## src/rtl/bus_arbiter.sv

```systemverilog
// Two-master Wishbone arbiter: alternating priority on simultaneous requests, one idle
// cycle between owners, and a watchdog that aborts transfers the slaves never answer.
module bus_arbiter #(
    parameter int TIMEOUT = 255
) (
    input  logic        CLK_I,
    input  logic        reset,

    input  logic [29:0] m0_ADR_I,
    input  logic        m0_CYC_I,
    input  logic        m0_STB_I,
    input  logic        m0_WE_I,
    input  logic [3:0]  m0_SEL_I,
    input  logic [31:0] m0_DAT_I,
    output logic [31:0] m0_DAT_O,
    output logic        m0_ACK_O,
    output logic        m0_RTY_O,
    output logic        m0_ERR_O,
    input  logic        m0_cpu_space_I,

    input  logic [29:0] m1_ADR_I,
    input  logic        m1_CYC_I,
    input  logic        m1_STB_I,
    input  logic        m1_WE_I,
    input  logic [3:0]  m1_SEL_I,
    input  logic [31:0] m1_DAT_I,
    output logic [31:0] m1_DAT_O,
    output logic        m1_ACK_O,
    output logic        m1_RTY_O,
    output logic        m1_ERR_O,

    output logic [29:0] s_ADR_O,
    output logic        s_CYC_O,
    output logic        s_STB_O,
    output logic        s_WE_O,
    output logic [3:0]  s_SEL_O,
    output logic [31:0] s_DAT_O,
    output logic        s_cpu_space_O,
    input  logic [31:0] s_DAT_I,
    input  logic        s_ACK_I,
    input  logic        s_RTY_I,
    input  logic        s_ERR_I,

    output logic [1:0]  gnt_O
);

    typedef enum logic [2:0] {IDLE, GNT0, GNT1, ABORT, DROP} state_t;

    localparam logic [7:0] WD_LAST = 8'(TIMEOUT - 1);

    state_t      state_reg;
    logic        last_reg;
    logic [7:0]  wd_reg;
    logic [1:0]  gnt_reg;

    logic [1:0]  m_cyc;
    logic [1:0]  m_stb;
    logic [1:0]  m_we;
    logic [1:0]  m_cs;
    logic [29:0] m_adr [2];
    logic [3:0]  m_sel [2];
    logic [31:0] m_dat [2];

    logic        granted;
    logic        slv_term;
    logic [1:0]  ack_vec;
    logic [1:0]  rty_vec;
    logic [1:0]  err_vec;

    assign m_cyc    = {m1_CYC_I, m0_CYC_I};
    assign m_stb    = {m1_STB_I, m0_STB_I};
    assign m_we     = {m1_WE_I, m0_WE_I};
    assign m_cs     = {1'b0, m0_cpu_space_I};
    assign m_adr[0] = m0_ADR_I;
    assign m_adr[1] = m1_ADR_I;
    assign m_sel[0] = m0_SEL_I;
    assign m_sel[1] = m1_SEL_I;
    assign m_dat[0] = m0_DAT_I;
    assign m_dat[1] = m1_DAT_I;

    // last_reg is written on every grant, so it also names the owner in GNTx, ABORT and DROP.
    assign granted  = (state_reg == GNT0) || (state_reg == GNT1);
    assign slv_term = s_ACK_I | s_RTY_I | s_ERR_I;
    assign gnt_O    = gnt_reg;
    assign m0_DAT_O = s_DAT_I;
    assign m1_DAT_O = s_DAT_I;

    always_comb begin
        s_ADR_O       = '0;
        s_CYC_O       = 1'b0;
        s_STB_O       = 1'b0;
        s_WE_O        = 1'b0;
        s_SEL_O       = '0;
        s_DAT_O       = '0;
        s_cpu_space_O = 1'b0;
        if (granted) begin
            s_ADR_O       = m_adr[last_reg];
            s_CYC_O       = m_cyc[last_reg];
            s_STB_O       = m_stb[last_reg];
            s_WE_O        = m_we[last_reg];
            s_SEL_O       = m_sel[last_reg];
            s_DAT_O       = m_dat[last_reg];
            s_cpu_space_O = m_cs[last_reg];
        end
    end

    genvar gi;
    generate
        for (gi = 0; gi < 2; gi++) begin : g_term
            logic owns;
            assign owns        = (last_reg == 1'(gi));
            assign ack_vec[gi] = granted & owns & s_ACK_I;
            assign rty_vec[gi] = granted & owns & s_RTY_I;
            assign err_vec[gi] = owns & ((granted & s_ERR_I) | (state_reg == ABORT));
        end
    endgenerate

    assign m0_ACK_O = ack_vec[0];
    assign m0_RTY_O = rty_vec[0];
    assign m0_ERR_O = err_vec[0];
    assign m1_ACK_O = ack_vec[1];
    assign m1_RTY_O = rty_vec[1];
    assign m1_ERR_O = err_vec[1];

    always_ff @(posedge CLK_I) begin
        if (reset) begin
            state_reg <= IDLE;
            last_reg  <= 1'b1;
            wd_reg    <= '0;
            gnt_reg   <= '0;
        end else begin
            wd_reg <= '0;
            case (state_reg)
                IDLE: begin
                    if (m_cyc[0] && (!m_cyc[1] || last_reg)) begin
                        state_reg <= GNT0;
                        last_reg  <= 1'b0;
                        gnt_reg   <= 2'b01;
                    end else if (m_cyc[1]) begin
                        state_reg <= GNT1;
                        last_reg  <= 1'b1;
                        gnt_reg   <= 2'b10;
                    end
                end
                GNT0, GNT1: begin
                    if (!m_cyc[last_reg]) begin
                        state_reg <= IDLE;
                        gnt_reg   <= '0;
                    end else if (m_stb[last_reg] && !slv_term) begin
                        // A termination in the final watchdog cycle wins over the abort.
                        if (wd_reg == WD_LAST) begin
                            state_reg <= ABORT;
                            gnt_reg   <= '0;
                        end else begin
                            wd_reg <= wd_reg + 8'd1;
                        end
                    end
                end
                ABORT: begin
                    state_reg <= m_cyc[last_reg] ? DROP : IDLE;
                end
                DROP: begin
                    if (!m_cyc[last_reg]) begin
                        state_reg <= IDLE;
                    end
                end
                default: begin
                    state_reg <= IDLE;
                    gnt_reg   <= '0;
                end
            endcase
        end
    end

endmodule

```

## config.mk

```make
export PLATFORM = asap7
export DESIGN_NAME = bus_arbiter
export DESIGN_NICKNAME = d
export VERILOG_FILES = /design/src/rtl/bus_arbiter.sv
export SDC_FILE = /design/constraint.sdc
export NUM_CORES = 1
export LEC_CHECK = 0
export BUFFER_PORTS_ARGS = -buffer_cell BUFx2_ASAP7_75t_R
export CORE_ASPECT_RATIO = 1.25
export CORE_MARGIN = 1.2
export CORE_UTILIZATION = 25
export CORNER = BC
export CTS_CLUSTER_SIZE = 24
export DETAILED_ROUTE_END_ITERATION = 10
export PLACE_DENSITY = 0.65
export SLEW_MARGIN = 30
export SYNTH_ARGS = -nofsm -noshare
export SYNTH_HDL_FRONTEND = slang
export SYNTH_SLANG_ARGS = --single-unit
```

## constraint.sdc

```tcl
# times in ps, capacitances in fF
create_clock -name CLK_I -period 435 [get_ports CLK_I]
set_input_delay 43.5 -clock CLK_I [delete_from_list [all_inputs] [get_ports CLK_I]]
set_output_delay 43.5 -clock CLK_I [all_outputs]
set_load 5 [all_outputs]
```

**After elaboration in Yosys (flattened, before gate mapping)**

Index checks and enable logic that the tools add are counted.

- Add/sub/neg operators: 1
- Magnitude comparators: 2
- Eq/ne operators: 9
- Muxes and demuxes: 40
- Bitwise logic cells: 18
- Reduce and logical (&&, ||, !) cells: 14

Operator list:

| cell | number |
|---|---|
| $mux 32 | 4 |
| $mux 30 | 4 |
| $mux 3 | 7 |
| $mux 4 | 4 |
| $mux 1 | 14 |
| $pmux 3 s4 | 1 |
| $mux 2 | 5 |
| $and 1x1->1 | 9 |
| $ne 3x3->1 const B | 3 |
| $add 8x1->8 const B | 1 |
| $eq 8x8->1 const B | 1 |
| $reduce_and 4->1 | 2 |
| $eq 3x2->1 const B | 2 |
| $pmux 2 s3 | 1 |
| $not 1->1 | 5 |
| $reduce_or 5->1 | 1 |
| $reduce_or 2->1 | 2 |
| $eq 3x1->1 const B | 1 |
| $eq 3x3->1 const B | 1 |
| $logic_not 3->1 | 1 |
| $or 1x1->1 | 3 |
| $ge 2x2->1 const B | 1 |
| $logic_and 1x1->1 | 2 |
| $logic_not 1->1 | 2 |
| 6 further kinds | 7 |

- Bits in registers: 14
- Bits of input ports: 176
- Word-level logic and storage cells: 88

**Depth between registers and ports, before layout**

Gate-level depths: netlist of the first run.

- Depth after elaboration: 7
- Mapped depth: 6
- Gate-level depth less buffers: 5

**Least setup slack after synthesis of the first run**

OpenSTA, ideal clock, no wires.

- Kind: reg2out
- Start point: register state_reg[1]
- End point: output port m0_ACK_O
- Data arrival time: 160.1 ps
- Data required time: 391.5 ps
- Setup slack: 231.4 ps
- Stages on the path, launching flop included: 7
- Path buffers: 3
- Cell sequence: DFFHQNx1 BUFx3 XOR2x1 AND2x2 BUFx2 BUFx2 AND3x1

- Word-level cells in the longest chain between the ends: 4

Ends and longest elaborated chain:

| what | line | source |
|---|---|---|
| start, declared | 51 | `state_t state_reg;` |
| start signal, assigned | 160 | `state_reg <= m_cyc[last_reg] ? DROP : IDLE;` |
| $eq 3x1->1 or $eq 3x2->1 (tied branches) | 82 | `assign granted = (state_reg == GNT0) \|\| (state_reg == GNT1);` |
| $logic_or 1x1->1 * | 82 |  |
| $and 1x1->1 * (2 in series) | 112 | `assign ack_vec[gi] = granted & owns & s_ACK_I;` |
| end, declared | 16 | `output logic m0_ACK_O,` |

Mark *: on every way between the ends. The rest lies on a longest branch, timed or not.

**Worst setup path in the final report of the first run**

- Start point: register last_reg, in the netlist g_term[1].owns
- End point: output port s_DAT_O[19]

- Word-level cells in the longest chain between the ends: 5

Ends and longest elaborated chain:

| what | line | source |
|---|---|---|
| start, declared | 52 | `logic last_reg;` |
| start signal, assigned | 128 | `last_reg <= 1'b1;` |
| start signal, assigned | 137 | `last_reg <= 1'b0;` |
| start signal, assigned | 141 | `last_reg <= 1'b1;` |
| $not 1->2 (not written as such) | 102 | `s_DAT_O = m_dat[last_reg];` |
| $mux 32 (not written as such) (3 in series) | 102 |  |
| $mux 32 | 96 | `if (granted) begin` |
| end, declared | 37 | `output logic [31:0] s_DAT_O,` |

Every way passes these cells. The select of a mux whose other input is x is not followed.

==> results of run 1 <==
==> metrics by stage <==
stage          power (uW)  hold WS, ps  setup WS, ps
2_1_floorplan       845.3        45.48         231.4
3_3_place_gp         1036        46.94         163.9
3_5_place_dp         1043        48.14         159.1
4_1_cts              1081        23.44         126.0
5_1_grt              1121        24.34         124.6
6_report             1084        23.96         124.8
==> cells in the final DEF (no fill, tap or decap), drive strengths merged <==
cell	netlist	layout
AND4	1	1
AO22	2	2
OA211	5	5
OR2	2	2
OAI21	2	2
OR3	7	7
NAND2	5	5
AND2	143	143
OR4	2	2
AOI211	1	1
DFFHQN	14	14
BUF	91	228
NAND3	1	1
XOR2	3	3
OR5	1	1
AND3	12	12
AOI21	2	2
INV	10	10
AO21	74	74
AO221	1	1
NOR2	7	7
==> kinds of logic (layout without fill, tap and decap cells) <==
kind of cell,after synthesis,in the layout,synth area share (%)
and+or+nand+nor,181,181,44.81
AOI/OAI and AO/OA,87,87,22.65
buffers and inverters,101,238,19.81
DFF,14,14,11.36
xor gates and xnor gates,3,3,1.380
==> path summary, 6_finish.rpt <==
kind / to / cells after the start / slack (ps)
min: g_term[1].owns / 2 / 24
max: s_DAT_O[19] / 5 / 125
max reg2reg: wd_reg[4] / 5 / 209
min reg2reg: wd_reg[6] / 2 / 48
==> final cells by class <==
| cell class | count | area [um^2] |
|---|---|---|
| fillers | 671 | 91.53 |
| well taps | 98 | 2.858 |
| flip-flops and latches | 14 | 4.082 |
| inverters | 10 | 0.4520 |
| clock buffers | 4 | 0.4228 |
| repair buffers | 224 | 16.66 |
| multi-input cells | 271 | 24.73 |
==> per-layer routing <==
metal,GRT usage [%],up-vias,share of wire [%]
M7,0,-,0
M6,0.1791,0,0.17
M5,3.833,17,11
M4,1.736,196,8.6
M3,12.66,285,43
M2,13.92,1709,38
M1,-,1455,-
==> power by group through the flow <==
stage               sequential, uW  clock (uW)  combinational, uW
CTS                           77.1        38.5                965
floorplan                     69.2           0                776
finish                        76.9        38.3                969
global placement              78.1           0                958
detailed placement            78.7           0                964
global route                  77.9        39.4               1000
==> worst max-delay path: stages (launching register included) <==
cell and delay (ps):
DFFHQNx1 41, BUFx3 33, AND2x2 46, AO21x1 17, AND2x2 14, BUFx2 19
==> cells in the mapped netlist <==
cell	number
BUFx3	3
AO21x1	74
AO22x2	1
NAND3x1	1
OR3x2	1
AND2x6	1
AOI21x1	2
DFFHQNx1	14
NOR2x1	7
XOR2x2	2
AOI211x1	1
BUFx2	88
AND2x2	142
OR3x1	6
XOR2x1	1
OR4x1	2
NAND2x1	5
AO221x2	1
OR5x1	1
OA211x2	5
AND3x1	12
INVx1	10
OAI21x1	2
OR2x2	2
AND4x2	1
AO22x1	1
==> results.md, run 1 <==
• 267 ps — worst endpoint data arrival time
• 25.53% — starting density of the core
• 6.596% — overall global routing resource usage
• 700 — number of nets at the end of the flow
• 10.70 mV — Max rail drop VDD
• 11.36% — sequential share of the synthesized area
• 51.52% — sw frac
• 0.03334 uW — Leakage Power
• 2 — count of TritonRoute iterations in the first routing pass
• 0 — count of hold buffers inserted by post-cts repair
• 0 — total setup buffers inserted after CTS
• 558.5 uW — switching component of the power
• BUFx4 — clock tree root driver cell
• 22,030 nW/um^2 — total power divided by cell area
• 3 — number of clock buffers inserted by TritonCTS
• 1.191 ps — maximum clock skew at final layout
• 0 — Post-route DRC
• 0 — maxcap violations
• 13 ps — CTS clock-pin slew for the worst setup and hold paths
• AND2x2 35%, AO21x1 18%, BUFx2 18%, DFFHQNx1 11%, AND3x1 2.9% — cells taking the most area after synthesis
• 616 — cell count after placement
• 34.58% — area fraction of the dominant cell type after synthesis
• 0 — Antenna Cells
• 34.96% — post-route core utilization
• 456 um — total routed wire length on the M2 layer
• 15.80 um — vertical extent of the die
• 0.09307 um^2 — mean cell area of the mapped netlist
• 318 — # IOs
• 5.897 — average vias per placed instance
• 386 — number of standard cells after synthesis
• flop to output pin — worst setup path category
• AND2x2 — post-synth top area cell
• 74 — Detailed Route Iter0 Violations
• 76 — maximum number of pins on one net before global-route repair
• 0 — Resized cells post-CTS
• 0 — Final setup violation count
• 392 ps — Critical Path RT
• 49.21 um^2 — final design instance area without fill
• 207.3 um^2 — floorplan die area
• 104 um — M4 wire length
• g_term[1].owns — origin of the worst setup path
• 36.97% — synthesis-to-layout area growth
• 621 — number of non-filler instances in the completed layout
• reset — startpoint of the tightest hold check path
• 89.4% — proportion of power drawn by combinational gates
• 1 — number of H-tree levels
• 517 um — routed wl M3
• 14 — number of clock sinks
• 1021 um — DP HPWL
• 0 — DRT antenna net count
• 3.5% — clock share of power
• 310.2 ps — Min Clock Period, post-route
• 37 ps — worst-skew pair later-pin latency
• 3,593 — vias in the first global route
• 0 — Final Max Tran Viols
• 1 — Yosys warning total
• primary input to flop — class of the tightest hold or removal check
• 2 — Max Buffers Root-to-Sink
• done — TritonCTS clock tree
• 0 — number of hold-slack violations in the final timing report
• 33.49% — max-slew headroom at the worst pin
• no — unrepaired setup endpoints after global routing
• 3224 MHz — achievable clock frequency
• 49 — standard-cell rows
• finished, final reports clean — result of the run
• 212.8 ps — actual transition at the worst max-transition pin
• flop — launching element type of the critical path
• 26 — number of distinct library cells after synthesis
• 562 — number of nets in the synthesized netlist
• output pin — Crit. End Element
• 0 — remaining global-route overflow
• 0 ps — Final TNS setup
• 0.5586 — placer's final routability congestion estimate
• 8 — max FFs per register
• 75 — maximum fanout along the worst path
• 3,662 — vias after detailed routing
• 71.30% — share of the cycle needed by the critical path after routing
• 73.61% — share of final-layout standard cells stronger than drive strength 1
• 1822 um — wire length of the first global-routing pass
• 140.7 um^2 — floorplan core area
• 48.46 um^2 — cell area after placement
• 1.950 um — drt wl/cell
• 525.6 uW — design internal power
• 13.12 um — Die X-Extent
• 7.1% — relative contribution of sequential cells to total power
• state_reg[0] — Crit Reg-Reg Startpoint
• 14 — number of storage elements in the synthesis netlist
• 221 — Port Buffer Count
• 35.93 um^2 — cell area after technology mapping
• 1211 um — final wirelength
(Power assumes the default switching activity.)
==> run 2, diff against run 1 <==
==> constraint.sdc (replaced) <==
# times in ps, capacitances in fF
create_clock -name CLK_I -period 310 [get_ports CLK_I]
set_input_delay 31 -clock CLK_I [delete_from_list [all_inputs] [get_ports CLK_I]]
set_output_delay 31 -clock CLK_I [all_outputs]
set_load 5 [all_outputs]
==> run 2 against run 1 <==
Final cell count unchanged. Sequential share of layout area about the same. Critical path depth unchanged. Critical endpoint is now s_DAT_O[20]. Highest routed layer unchanged.
==> results.md, run 2 (synthesized netlist as in run 1, its figures left out) <==
• 30,420 nW/um^2 — total power divided by cell area
• 1 — number of H-tree levels
• 1022 um — DP HPWL
• 0 — Post-route DRC
• 621 — number of non-filler instances in the completed layout
• 318 — # IOs
• flop — launching element type of the critical path
• g_term[1].owns — origin of the worst setup path
• 13.12 um — Die X-Extent
• 3425 MHz — achievable clock frequency
• 2 — Max Buffers Root-to-Sink
• BUFx2 — most common library cell in the layout ignoring fill and taps
• 1.919 um — drt wl/cell
• 5.868 — average vias per placed instance
• 279 ps — Critical Path RT
• 206.6 ps — actual transition at the worst max-transition pin
• finished, final reports clean — result of the run
• 618 — cell count after placement
• 49 — standard-cell rows
• 3 — number of clock buffers inserted by TritonCTS
• 45 ps — delay of the slowest cell on the worst path
• 73.61% — share of final-layout standard cells stronger than drive strength 1
• AND2x2 — slowest stage cell, crit path
• 0 — remaining global-route overflow
• 221 x BUFx2, 142 x AND2x2, 74 x AO21x1, 14 x DFFHQNx1, 12 x AND3x1 — most frequent cells in the layout
• 6.633% — overall global routing resource usage
• 5 — worst-case reg-to-reg path depth
• state_reg[0] — Crit Reg-Reg Startpoint
• 94.20% — share of the cycle needed by the critical path after routing
• 36.40% — synthesis-to-layout area growth
• done — TritonCTS clock tree
• 8.560 mV — Max rail drop VDD
• wd_reg[4] — R2R Path End
• 3,644 — vias after detailed routing
• BUFx3, AND2x2, AO21x1, AND2x2, BUFx2 — Cell Chain, Critical Path
• 0.03313 uW — Leakage Power
• primary input to flop — class of the tightest hold or removal check
• 292.0 ps — Min Clock Period, post-route
• 207.3 um^2 — floorplan die area
• 0 — number of hold-slack violations in the final timing report
• 1192 um — final wirelength
• 13 ps — CTS clock-pin slew for the worst setup and hold paths
• 221 — Port Buffer Count
• 1843 um — wire length of the first global-routing pass
• 701 — number of nets at the end of the flow
• flop to output pin — worst setup path category
• BUFx4 — clock tree root driver cell
• 0 — Final setup violation count
• no — unrepaired setup endpoints after global routing
• 261 ps — worst endpoint data arrival time
• 14 — number of clock sinks
• 35.44% — max-slew headroom at the worst pin
• 0 ps — Final TNS setup
• AND2x2 — cell repeated most along the worst path
• 36 ps — worst-skew pair later-pin latency
• 58 — Detailed Route Iter0 Violations
• reset — startpoint of the tightest hold check path
• 0 — Resized cells post-CTS
• 709 — filler instances
• 3,597 — vias in the first global route
• 1.541 ps — maximum clock skew at final layout
• output pin — Crit. End Element
• 92 ps — internal reg-to-reg setup slack
• 75 — maximum fanout along the worst path
• 2 — instance count along the most critical hold path
• 2 — count of TritonRoute iterations in the first routing pass
• 0 — Antenna Cells
• 11.60 ps — worst-case hold slack
• 76 — maximum number of pins on one net before global-route repair
• 15.80 um — vertical extent of the die
• 0 — count of hold buffers inserted by post-cts repair
• 0 — DRT antenna net count
• g_term[1].owns — worst min-delay path endpoint
• 0 — Final Max Tran Viols
• 0 — maxcap violations
• 140.7 um^2 — floorplan core area
• 8 — max FFs per register
• 25.53% — starting density of the core
• 0 — total setup buffers inserted after CTS
• 0.5538 — placer's final routability congestion estimate
## run 2: area by class of cell
class / instances / area (um^2) / area share (%)
flip-flops and latches: 14 / 4.082 / 8.331
repair buffers: 225 / 16.58 / 33.83
multi-input cells: 271 / 24.73 / 50.46
well taps: 98 / 2.858 / 5.832
inverters: 10 / 0.4520 / 0.9223
clock buffers: 3 / 0.3062 / 0.6248
## run 2: worst max path at each step
stage                       end  cells past startpoint
floorplan              m0_ACK_O                      6
global placement      wd_reg[4]                      6
detailed placement    wd_reg[4]                      6
CTS                 s_DAT_O[26]                      5
global route        s_DAT_O[16]                      5
finish              s_DAT_O[20]                      5
## run 2: metal layers
metal  wire, um  global-route usage, %
M2          433                  13.89
M3          517                  12.84
M4          112                  2.016
M5          125                  3.557
M6            3                 0.1791
M7            0                      0
## run 2: through the flow
step                      area, um^2  power [uW]  setup slack, ps  util [%]
after floorplan                35.93        1186            118.9         -
after global placement         48.70        1453            74.78     34.60
after detailed placement       48.70        1457            70.77     34.60
after CTS                      49.00        1501            38.81     34.82
after global routing           49.00        1547            22.84     34.82
final                          49.00        1491            17.99     34.82
## run 2: worst max-delay path: cells and delay by family (launching register included)
kind	cells	cell delay (ps)
flops	1	41
compound gates	1	16
buf+inv	2	50
simple gates	2	59
## run 2: where the power goes
| part | total [uW] | internal (uW) | switching, uW |
|---|---|---|---|
| clock | 44.2 | 23.2 | 21.0 |
| combinational | 1340 | 602 | 737 |
| sequential | 108 | 89.4 | 18.2 |
==> run 3, diff against run 2 <==
--- a/config.mk
+++ b/config.mk
@@ -12,6 +12,7 @@
 export CORNER = BC
 export CTS_CLUSTER_SIZE = 24
 export DETAILED_ROUTE_END_ITERATION = 10
+export GPL_TIMING_DRIVEN = 0
 export PLACE_DENSITY = 0.65
 export SLEW_MARGIN = 30
 export SYNTH_ARGS = -nofsm -noshare
==> run 3 against run 2 <==
Routed wire length is 28% higher. Sequential cell count stayed put. Critical path depth is 2 higher. Worst hold slack worse by 1.6 ps. Power is 8.1% higher. Critical endpoint is now s_ADR_O[10].
==> results.md, run 3 (synthesized netlist as in run 1, its figures left out) <==
• 789 — filler instances
• 25.53% — starting density of the core
• 207.3 um^2 — floorplan die area
• 49 — standard-cell rows
• 0.5609 — placer's final routability congestion estimate
• 81.45% — share of the cycle needed by the critical path after routing
• 0 — number of hold-slack violations in the final timing report
• 1 — number of H-tree levels
• BUFx2 — cell repeated most along the worst path
• 11 — maximum number of pins on one net before global-route repair
• 1.973 um — drt wl/cell
• finished, final reports clean — result of the run
• 0 — Final Max Tran Viols
• 35 ps — delay of the slowest cell on the worst path
• 57.49 ps — actual transition at the worst max-transition pin
• 10 — maximum fanout along the worst path
• state_reg[1] — origin of the worst setup path
• 10.03 ps — worst-case hold slack
• 0.03999 uW — Leakage Power
• 5.586 — average vias per placed instance
• 252.5 ps — Min Clock Period, post-route
• BUFx3, XOR2x1, AND2x2, BUFx2, BUFx2, AND2x2, BUFx2 — Cell Chain, Critical Path
• 0 — DRT antenna net count
• no — unrepaired setup endpoints after global routing
• 1389 um — DP HPWL
• 66.96% — synthesis-to-layout area growth
• 0 — maxcap violations
• done — TritonCTS clock tree
• 15.80 um — vertical extent of the die
• 221 ps — worst endpoint data arrival time
• 1525 um — final wirelength
• 59.98 um^2 — final design instance area without fill
• 3 — number of clock buffers inserted by TritonCTS
• flop — launching element type of the critical path
• g_term[1].owns — Crit Reg-Reg Startpoint
• 140.7 um^2 — floorplan core area
• 8.430% — overall global routing resource usage
• reset — startpoint of the tightest hold check path
• 14 — number of clock sinks
• 279 ps — Critical Path RT
• 37 ps — worst-skew pair later-pin latency
• flop to output pin — worst setup path category
• 0 ps — Final TNS setup
• 852 — number of nets at the end of the flow
• wd_reg[4] — R2R Path End
• 8 — max FFs per register
• 373 x BUFx2, 142 x AND2x2, 74 x AO21x1, 14 x DFFHQNx1, 12 x AND3x1 — most frequent cells in the layout
• BUFx4 — clock tree root driver cell
• 9.076 mV — Max rail drop VDD
• 4,355 — vias in the first global route
• 0 — total setup buffers inserted after CTS
• 0 — Antenna Cells
• 4,318 — vias after detailed routing
• 0 — count of hold buffers inserted by post-cts repair
• 5 — worst-case reg-to-reg path depth
• 0 — Resized cells post-CTS
• 2 — count of TritonRoute iterations in the first routing pass
• 2272 um — wire length of the first global-routing pass
• 14 ps — CTS clock-pin slew for the worst setup and hold paths
• 318 — # IOs
• primary input to flop — class of the tightest hold or removal check
• 13.12 um — Die X-Extent
• 0 — remaining global-route overflow
• 0 — Post-route DRC
• BUFx2 — most common library cell in the layout ignoring fill and taps
• 121 ps — internal reg-to-reg setup slack
• 1.516 ps — maximum clock skew at final layout
• 26,870 nW/um^2 — total power divided by cell area
• s_ADR_O[10] — termination of the worst setup path
• DFFHQNx1 — slowest stage cell, crit path
• output pin — Crit. End Element
• 285 — Port Buffer Count
• 59.56 um^2 — cell area after placement
• 0 — Final setup violation count
• 41 — Detailed Route Iter0 Violations
• 3960 MHz — achievable clock frequency
• 2 — Max Buffers Root-to-Sink
• 79.41% — share of final-layout standard cells stronger than drive strength 1
• 82.03% — max-slew headroom at the worst pin
-- run 3: through the flow --
stage | util (%) | worst slack [ps] | total power (uW) | cells
6_report | 42.62 | 57.51 | 1612 | 773
5_1_grt | 42.62 | 47.31 | 1675 | 773
4_1_cts | 42.62 | 54.91 | 1629 | 773
3_5_place_dp | 42.32 | 96.16 | 1575 | 769
3_3_place_gp | 42.32 | 98.07 | 1569 | 769
2_1_floorplan | - | 118.9 | 1186 | 386
-- run 3: cell type report --
cell class              count  area (um^2)  area share, %
flip-flops and latches     14        4.082          6.806
plain buffers              91        6.678          11.13
multi-input cells         271        24.73          41.23
clock buffers               4       0.4228         0.7049
repair buffers            285        20.78          34.64
well taps                  98        2.858          4.764
inverters                  10       0.4374         0.7292
-- run 3: metal layers --
metal  routed length [um]  GRT usage [%]  vias to the layer above  share of wire (%)
M1                      -              -                     1759                  -
M2                    542          17.04                     2028                 36
M3                    643          16.26                      379                 42
M4                    195          4.332                      150                 13
M5                    143          3.597                        2                9.4
M6                      0              0                        0                  0
M7                      0              0                        -                  0
-- run 3: critical path: cells and delay by family, from the launching register on --
family,cells,cell delay [ps]
buffers and inverters,4,90
AND/OR/NAND/NOR,2,36
flip-flops,1,35
XOR/XNOR,1,19
-- run 3: how the worst min path moves through the flow --
stage          cells after the start  slack, ps        endpoint
3_3_place_gp                       2         47       wd_reg[6]
5_1_grt                            2         10  g_term[1].owns
2_1_floorplan                      1         33  g_term[1].owns
6_report                           2         10  g_term[1].owns
3_5_place_dp                       2         47       wd_reg[6]
4_1_cts                            2         10  g_term[1].owns
-- run 3: report_power, final --
group / total, uW / internal, uW / switching [uW]
combinational: 1460 / 651 / 810
sequential: 95.3 / 89.3 / 5.98
clock: 54.8 / 30.9 / 23.9
total: 1610 / 772 / 840
